===== src/rtl/expr_eval.sv =====
// expr_eval: streaming ASCII arithmetic expression evaluator.
// Honours '*' over '+'/'-' precedence using sum/product/operand registers.
module expr_eval #(
    parameter int WIDTH      = 32,
    parameter int MAX_DIGITS = 4,
    parameter int ALLOW_SUB  = 1
) (
    input  logic             clk,
    input  logic             clr_n,
    input  logic             clear,
    input  logic             in_valid,
    input  logic [7:0]       in,
    output logic             out,
    output logic [WIDTH-1:0] value,
    output logic             err
);

    localparam int CW = $clog2(MAX_DIGITS + 1);
    localparam logic [WIDTH-1:0] TEN = WIDTH'(10);
    localparam logic [WIDTH-1:0] ONE = WIDTH'(1);

    typedef enum logic [3:0] {
        IDLE = 4'b0001,
        NUM  = 4'b0010,
        OP   = 4'b0100,
        ERR  = 4'b1000
    } state_t;

    state_t           state_q, state_d;
    logic [WIDTH-1:0] s_q, s_d;
    logic [WIDTH-1:0] p_q, p_d;
    logic [WIDTH-1:0] n_q, n_d;
    logic             neg_q, neg_d;
    logic [CW-1:0]    cnt_q, cnt_d;
    logic             out_q, out_d;
    logic [WIDTH-1:0] value_q, value_d;
    logic             err_q, err_d;

    logic             is_dig, is_mul, is_add, is_sub;
    logic [WIDTH-1:0] dig, n_new, term, val_new, term_cur;

    // Character classification and arithmetic for the candidate results
    always_comb begin
        is_dig   = (in >= 8'h30) && (in <= 8'h39);
        is_mul   = (in == 8'h2A);
        is_add   = (in == 8'h2B);
        is_sub   = (ALLOW_SUB != 0) && (in == 8'h2D);
        dig      = {{(WIDTH-4){1'b0}}, in[3:0]};
        n_new    = (state_q == NUM) ? (n_q * TEN + dig) : dig;
        term     = p_q * n_new;
        val_new  = neg_q ? (s_q - term) : (s_q + term);
        term_cur = p_q * n_q;
    end

    // Next-state and datapath decode for one consumed character
    always_comb begin
        state_d = state_q;
        s_d     = s_q;
        p_d     = p_q;
        n_d     = n_q;
        neg_d   = neg_q;
        cnt_d   = cnt_q;
        out_d   = out_q;
        value_d = value_q;
        err_d   = err_q;
        if (clear) begin
            state_d = IDLE;
            s_d     = '0;
            p_d     = ONE;
            n_d     = '0;
            neg_d   = 1'b0;
            cnt_d   = '0;
            out_d   = 1'b0;
            value_d = '0;
            err_d   = 1'b0;
        end else if (in_valid) begin
            case (state_q)
                IDLE, OP: begin
                    if (is_dig) begin
                        state_d = NUM;
                        n_d     = n_new;
                        cnt_d   = CW'(1);
                        out_d   = 1'b1;
                        value_d = val_new;
                    end else if (state_q == OP) begin
                        state_d = ERR;
                        out_d   = 1'b0;
                        err_d   = 1'b1;
                    end else begin
                        out_d = 1'b0;
                        err_d = 1'b0;
                    end
                end
                NUM: begin
                    if (is_dig && (cnt_q < CW'(MAX_DIGITS))) begin
                        n_d     = n_new;
                        cnt_d   = cnt_q + CW'(1);
                        out_d   = 1'b1;
                        value_d = val_new;
                    end else if (is_mul) begin
                        state_d = OP;
                        p_d     = term_cur;
                        n_d     = '0;
                        cnt_d   = '0;
                        out_d   = 1'b0;
                    end else if (is_add || is_sub) begin
                        state_d = OP;
                        s_d     = neg_q ? (s_q - term_cur) : (s_q + term_cur);
                        p_d     = ONE;
                        n_d     = '0;
                        neg_d   = is_sub;
                        cnt_d   = '0;
                        out_d   = 1'b0;
                    end else begin
                        state_d = ERR;
                        out_d   = 1'b0;
                        err_d   = 1'b1;
                    end
                end
                default: begin
                    state_d = ERR;
                    out_d   = 1'b0;
                    err_d   = 1'b1;
                end
            endcase
        end
    end

    // State and output registers with asynchronous reset
    always_ff @(posedge clk or negedge clr_n) begin
        if (!clr_n) begin
            state_q <= IDLE;
            s_q     <= '0;
            p_q     <= ONE;
            n_q     <= '0;
            neg_q   <= 1'b0;
            cnt_q   <= '0;
            out_q   <= 1'b0;
            value_q <= '0;
            err_q   <= 1'b0;
        end else begin
            state_q <= state_d;
            s_q     <= s_d;
            p_q     <= p_d;
            n_q     <= n_d;
            neg_q   <= neg_d;
            cnt_q   <= cnt_d;
            out_q   <= out_d;
            value_q <= value_d;
            err_q   <= err_d;
        end
    end

    assign out   = out_q;
    assign value = value_q;
    assign err   = err_q;

endmodule


===== config.mk =====
export PLATFORM = asap7
export DESIGN_NAME = expr_eval
export DESIGN_NICKNAME = d
export VERILOG_FILES = /design/src/rtl/expr_eval.sv
export SDC_FILE = /design/constraint.sdc
export NUM_CORES = 2
export LEC_CHECK = 0
export BUFFER_PORTS_ARGS = -buffer_cell BUFx2_ASAP7_75t_R
export CELL_PAD_IN_SITES_DETAIL_PLACEMENT = 0
export CELL_PAD_IN_SITES_GLOBAL_PLACEMENT = 2
export CORE_ASPECT_RATIO = 2
export CORE_MARGIN = 0.5
export CORE_UTILIZATION = 43
export CORNER = TC
export DETAILED_ROUTE_END_ITERATION = 8
export PLACE_DENSITY_LB_ADDON = 0.1
export SLEW_MARGIN = 5
export SYNTH_ARGS = -nofsm -noshare
export SYNTH_HDL_FRONTEND = slang
export SYNTH_SLANG_ARGS = --single-unit
export TNS_END_PERCENT = 100

===== constraint.sdc =====
# times in ps, capacitances in fF
create_clock -name clk -period 3080 [get_ports clk]
set_input_delay 154 -clock clk [delete_from_list [all_inputs] [get_ports clk]]
set_output_delay 154 -clock clk [all_outputs]
set_load 5 [all_outputs]

=== Word level (Yosys, flattened, before mapping) ===
Index checks and enable logic that the tools add are counted.

* Flip-flop bits (word level): 138
* Input bits: 12
* Output and inout port bits: 34
* Logic and storage cells: 113

* Add/sub/neg operators: 6
* Multiply operators: 3
* Order comparisons: 3
* Equal/unequal tests: 16
* Mux-type cells: 61
* Reductions and logical operators: 15

{| class="wikitable"
|+ Operator list
! operator !! number
|-
| $mux 32 || 25
|-
| $pmux 32 s2 || 2
|-
| $add 32x32->32 || 2
|-
| $mul 32x32->32 || 2
|-
| $sub 32x32->32 || 2
|-
| $add 32x4->32 || 1
|-
| $mul 32x3->31 const B || 1
|-
| $mux 4 || 7
|-
| $eq 8x6->1 const B || 3
|-
| $mux 3 || 6
|-
| $mux 1 || 17
|-
| $ne 3x3->1 const B || 5
|-
| $reduce_and 4->1 || 3
|-
| $reduce_and 5->1 || 2
|-
| $ge 8x6->1 const B || 1
|-
| $le 8x6->1 const B || 1
|-
| $pmux 4 s2 || 1
|-
| $pmux 3 s2 || 1
|-
| $reduce_bool 2->1 || 3
|-
| $reduce_bool 3->1 || 2
|-
| $ne 5x3->1 const B || 1
|-
| $eq 4x1->1 const B || 1
|-
| $eq 4x2->1 const B || 1
|-
| $eq 4x3->1 const B || 1
|-
| 10 further kinds || 13
|}

=== Depth between registers and ports, before layout ===
* Word-level depth: 10
* Mapped depth: 72
* Gate-level depth less buffers: 69

=== Worst setup path after synthesis ===
OpenSTA, ideal clock, no wires.

* Path kind: input to register
* From: input port in[1]
* To: register value_q[31] (netlist: value[31])
* Library setup time: 8.5 ps
* Data arrival time: 2330.9 ps
* Required time: 3071.5 ps
* Path slack: 740.7 ps
* Cell stages on the path: 69
* Path buffers: 3
* Cells stage by stage: AND2x2 -> FAx1 -> INVx1 -> FAx1 -> BUFx2 -> OR2x2 -> AO21x1 -> AOI21x1 -> AND4x1 -> AND5x1 -> AND3x1 -> XNOR2x2 -> OR2x2 -> BUFx2 -> BUFx2 -> NOR2x1 -> FAx1 -> NOR2x1 -> (+33 left out) -> XNOR2x2 -> XNOR2x2 -> XNOR2x2 -> XNOR2x2 -> XNOR2x2 -> XNOR2x2 -> XNOR2x2 -> XNOR2x2 -> XNOR2x2 -> XNOR2x1 -> XNOR2x2 -> XNOR2x1 -> XNOR2x2 -> XNOR2x2 -> XNOR2x2 -> OA211x2 -> OA21x2 -> OR4x1

* Word-level cells in the longest chain between the ends: 9
* Elaborated cells between the ends (all ways): 18
* Classes of those cells: add/sub (3); mul (1); order compare (2); eq/ne (2); mux (7); reduce/logical (3)

{| class="wikitable"
|+ RTL lines
! what !! RTL line !! source
|-
| start: declaration || 12 || <nowiki>input logic [7:0] in,</nowiki>
|-
| $add 32x4->32 || 49 || <nowiki>n_new = (state_q == NUM) ? (n_q * TEN + dig) : dig;</nowiki>
|-
| $mux 32 || 49 ||
|-
| $mul 32x32->32 || 50 || <nowiki>term = p_q * n_new;</nowiki>
|-
| $add 32x32->32 / $sub 32x32->32 (equally long branches) || 51 || <nowiki>val_new = neg_q ? (s_q - term) : (s_q + term);</nowiki>
|-
| $mux 32 || 51 ||
|-
| $mux 32, on equally long branches || 95, 79 ||
|-
| $pmux 32 s2 || 77 || <nowiki>case (state_q)</nowiki>
|-
| $mux 32 || 76 || <nowiki>end else if (in_valid) begin</nowiki>
|-
| $mux 32 || 66 || <nowiki>if (clear) begin</nowiki>
|-
| end signal: assignment || 149 || <nowiki>value_q <= value_d;</nowiki>
|-
| end: declaration || 36 || <nowiki>logic [WIDTH-1:0] value_q, value_d;</nowiki>
|}

Several ways; a longest one is shown, not always the timed one. The select of a mux whose other input is x is not followed.
A chain may end at the register's enable or synchronous reset.

=== Worst setup path after layout ===
* From: register n_q[0]
* To: register value_q[31] (netlist: value[31])

* Word-level cells in the longest chain between the ends: 10
* Elaborated cells between the ends (all ways): 12
* Classes of those cells: add/sub (3); mul (2); mux (7)

{| class="wikitable"
|+ RTL lines
! what !! RTL line !! source
|-
| start: declaration || 32 || <nowiki>logic [WIDTH-1:0] n_q, n_d;</nowiki>
|-
| start signal: assignment || 145 || <nowiki>n_q <= n_d;</nowiki>
|-
| $mul 32x3->31 * || 49 ||
|-
| $add 32x4->32 * || 49 ||
|-
| $mux 32 * || 49 ||
|-
| $mul 32x32->32 * || 50 ||
|-
| $add 32x32->32 / $sub 32x32->32 (equally long branches) || 51 ||
|-
| $mux 32 * || 51 ||
|-
| $mux 32, on equally long branches || 95, 79 ||
|-
| $pmux 32 s2 * || 77 ||
|-
| $mux 32 * || 76 ||
|-
| $mux 32 * || 66 ||
|}

Mark *: on every way between the ends. The rest lies on a longest branch, timed or not. The select of a mux whose other input is x is not followed.

==> flow_summary.ini <==
[clock_tree]
numCtsBuffers = 25
cts_max_path_buffers = 3
cts_root_buffer = BUFx16f
tritoncts = built
ctsHoldBuffers = 0
clk_pin_slew_ps = 10
postCtsSetupRepairBufs = 0
clock_latency_ps = 82
numClockSinks = 138
htreeDepth = 4
cts_resized = 0

[sta]
slew_headroom = 0.258
hold_ws_ps = 56.2
setup_viol = 0
layout_min_cycle_time_ps = 2555
rsz0062_at_grt = no
max_freq_mhz = 391
tightest_slew_ps = 237
finClkSkew_ps = 8.19
setup_tns_ps = 0
post-route-period-util = 0.830
hold_violations = 0
finalMaxSlewViolations = 0

[global_routing]
grt_pass1_wl_um = 29600
grt_pass1_vias = 47882
overflow = 0
grtUsageTotal = 0.145
grt_max_degree = 82

[power_and_ir_drop]
power_frac_clock = 0.304
power_switching_uw = 128
p_total_uw = 325
p_per_area_nw_per_um2 = 458
vdd_drop_max_mv = 0.473
p_leak_nw = 703
internal-power_uw = 197
pwr-share-seq = 0.216
p_sw_frac = 0.392
combPwrFrac = 0.480

[yosys]
seq_area_frac_synth = 0.0755
netlist_area_sq_um = 693
syn_area_per_cell_sq_um = 0.111
synthArstFlopShare = 1.00
syn_inst = 6228
yosys_warnings = 1
synth_seq_cells = 138
ys.flop_type = DFFASRHQNx1
synth_cell_types = 50

[floorplanning]
die-area_sq_um = 1700
fp-row-count = 210
core-area_sq_um = 1600
ios = 46
die_x_um = 29.4
start_util = 0.432
die_h_um = 57.8

[worst_setup_path]
cp_common_cell = XNOR2x2
crit_fanout = 20
worstSetupPathType = flip-flop to flip-flop
cp-end-kind = flip-flop
critPathArrivalTime_ps = 2626
worstPathRequired_ps = 3150
cp-start-kind = flip-flop
slowest_delay_ps = 141
cp_slowest_cell = FAx1

[route]
drc = 0
viasPerCell = 7.52
drt_iter0_drc = 1346
detail-route-antenna-nets = 0
routedWlPerCell_um = 3.03
firstDrtPassIters = 4
finalWirelength_um = 20400
vias = 50472

[run]
max_cap_viol_count = 0

[place]
port_buffers = 45
gp_congestion = 0.623
hpwl_um = 16400
dp.cells = 6677

[finish]
num_antenna_cells = 0
final_nets = 6992
multi_input_area_sq_um = 550
seqCellArea_sq_um = 52.3
syn_to_final_growth_pct = 2.52
stdcell_count = 6710
num-fill-cells = 9051
drive_gt1_frac = 0.258
final_util = 0.443

[outcome]
status = finished clean

[min_path]
hp-class = flip-flop to flip-flop
synthesized netlist by cell type, types with 39 or more instances:
master,instances,area share
MAJx2,130,0.025
FAx1,802,0.24
OA21x2,105,0.015
BUFx2,349,0.037
OR4x1,41,0.0060
DFFASRHQNx1,138,0.076
OA211x2,73,0.012
AOI21x1,57,0.0096
AND2x2,211,0.027
OAI21x1,74,0.012
OR3x1,155,0.020
INVx1,1467,0.093
XNOR2x2,471,0.11
OAI22x1,39,0.0082
NOR2x1,855,0.11
AO21x1,195,0.025
NAND2x1,121,0.015
OR2x2,164,0.021
XOR2x2,186,0.043
AND3x1,279,0.035
kinds of logic after synthesis:
logic type	count (synthesis)	share of synthesized area
AOI/OAI and AO/OA	733	0.127
xor gates and xnor gates	663	0.154
adders and majority gates	932	0.261
buffers and inverters	1829	0.131
DFF	138	0.0755
other	1	0.0000631
and+or+nand+nor	1932	0.252
final cells by class:
| type | count | area share |
|---|---|---|
| flip-flops and latches | 138 | 0.0737 |
| repair buffers | 145 | 0.0177 |
| multi-input cells | 4260 | 0.774 |
| clock buffers | 31 | 0.0139 |
| inverters | 1470 | 0.0906 |
| well taps | 526 | 0.0216 |
| clock inverters | 2 | 0.000205 |
| tie cells | 138 | 0.00850 |
power by group through the flow:
stage	Clock, mW	Sequential [mW]	Combinational (mW)
floorplan	0	0.0585	0.149
global placement	0	0.0707	0.155
detailed placement	0	0.0710	0.156
CTS	0.0993	0.0703	0.156
global route	0.102	0.0714	0.163
finish	0.0990	0.0702	0.156
state kept, by name, indices dropped and copies added, names as in the netlist:
| signal | cells |
|---|---|
| out | 1 |
| cnt_q | 3 |
| err | 1 |
| s_q | 32 |
| n_q | 32 |
| neg_q | 1 |
| state_q | 4 |
| value | 32 |
| p_q | 32 |
per-layer routing:
| layer | wire (um) | up-vias | GRT usage |
|---|---|---|---|
| M2 | 6600 | 30651 | 0.290 |
| M3 | 11700 | 2526 | 0.350 |
| M7 | 13 | - | 0.000777 |
| M5 | 791 | 2 | 0.0358 |
| M1 | - | 16977 | - |
| M4 | 1200 | 314 | 0.0153 |
| M6 | 0 | 2 | 0 |
per-stage QoR:
| step | cell area (sq um) | setup slack, ps |
|---|---|---|
| floorplan | 699 | 741 |
| CTS | 710 | 531 |
| finish | 710 | 525 |
| detailed placement | 700 | 534 |
| global placement | 700 | 530 |
| global route | 710 | 446 |
path summary, 6_finish.rpt:
| path | startpoint | end | slack [ps] | depth (start not counted) |
|---|---|---|---|---|
| min in group asynchronous | clr_n | value[26] | 97 | 1 |
| worst min-delay path | s_q[6] | s_q[6] | 56 | 1 |
| max in group asynchronous | clr_n | n_q[21] | 2721 | 3 |
| worst min register to register | s_q[6] | s_q[6] | 56 | 1 |
| worst max register to register | n_q[0] | value[31] | 525 | 66 |
| worst max-delay path | n_q[0] | value[31] | 525 | 66 |
worst max-delay path: cells and delay by family (launching register included):
kind,cells,cell delay (ps)
AO/OA/AOI/OAI,8,272
XOR/XNOR,24,816
adder cells (fa/ha/maj),19,837
buffers and inverters,6,192
flip-flops,1,107
AND/OR/NAND/NOR,9,301
cell usage in the layout, fill, tap and decap left out, types with 130 or more instances in the layout:
master,n
AND2x2,211
AND3x1,279
AO21x1,194
DFFASRHQNx1,138
FAx1,802
INVx1,1466
MAJx2,130
NOR2x1,855
OR2x2,164
OR3x1,155
TIEHIx1,138
XNOR2x2,471
XOR2x2,186
Power figures use the tool's default switching activity.
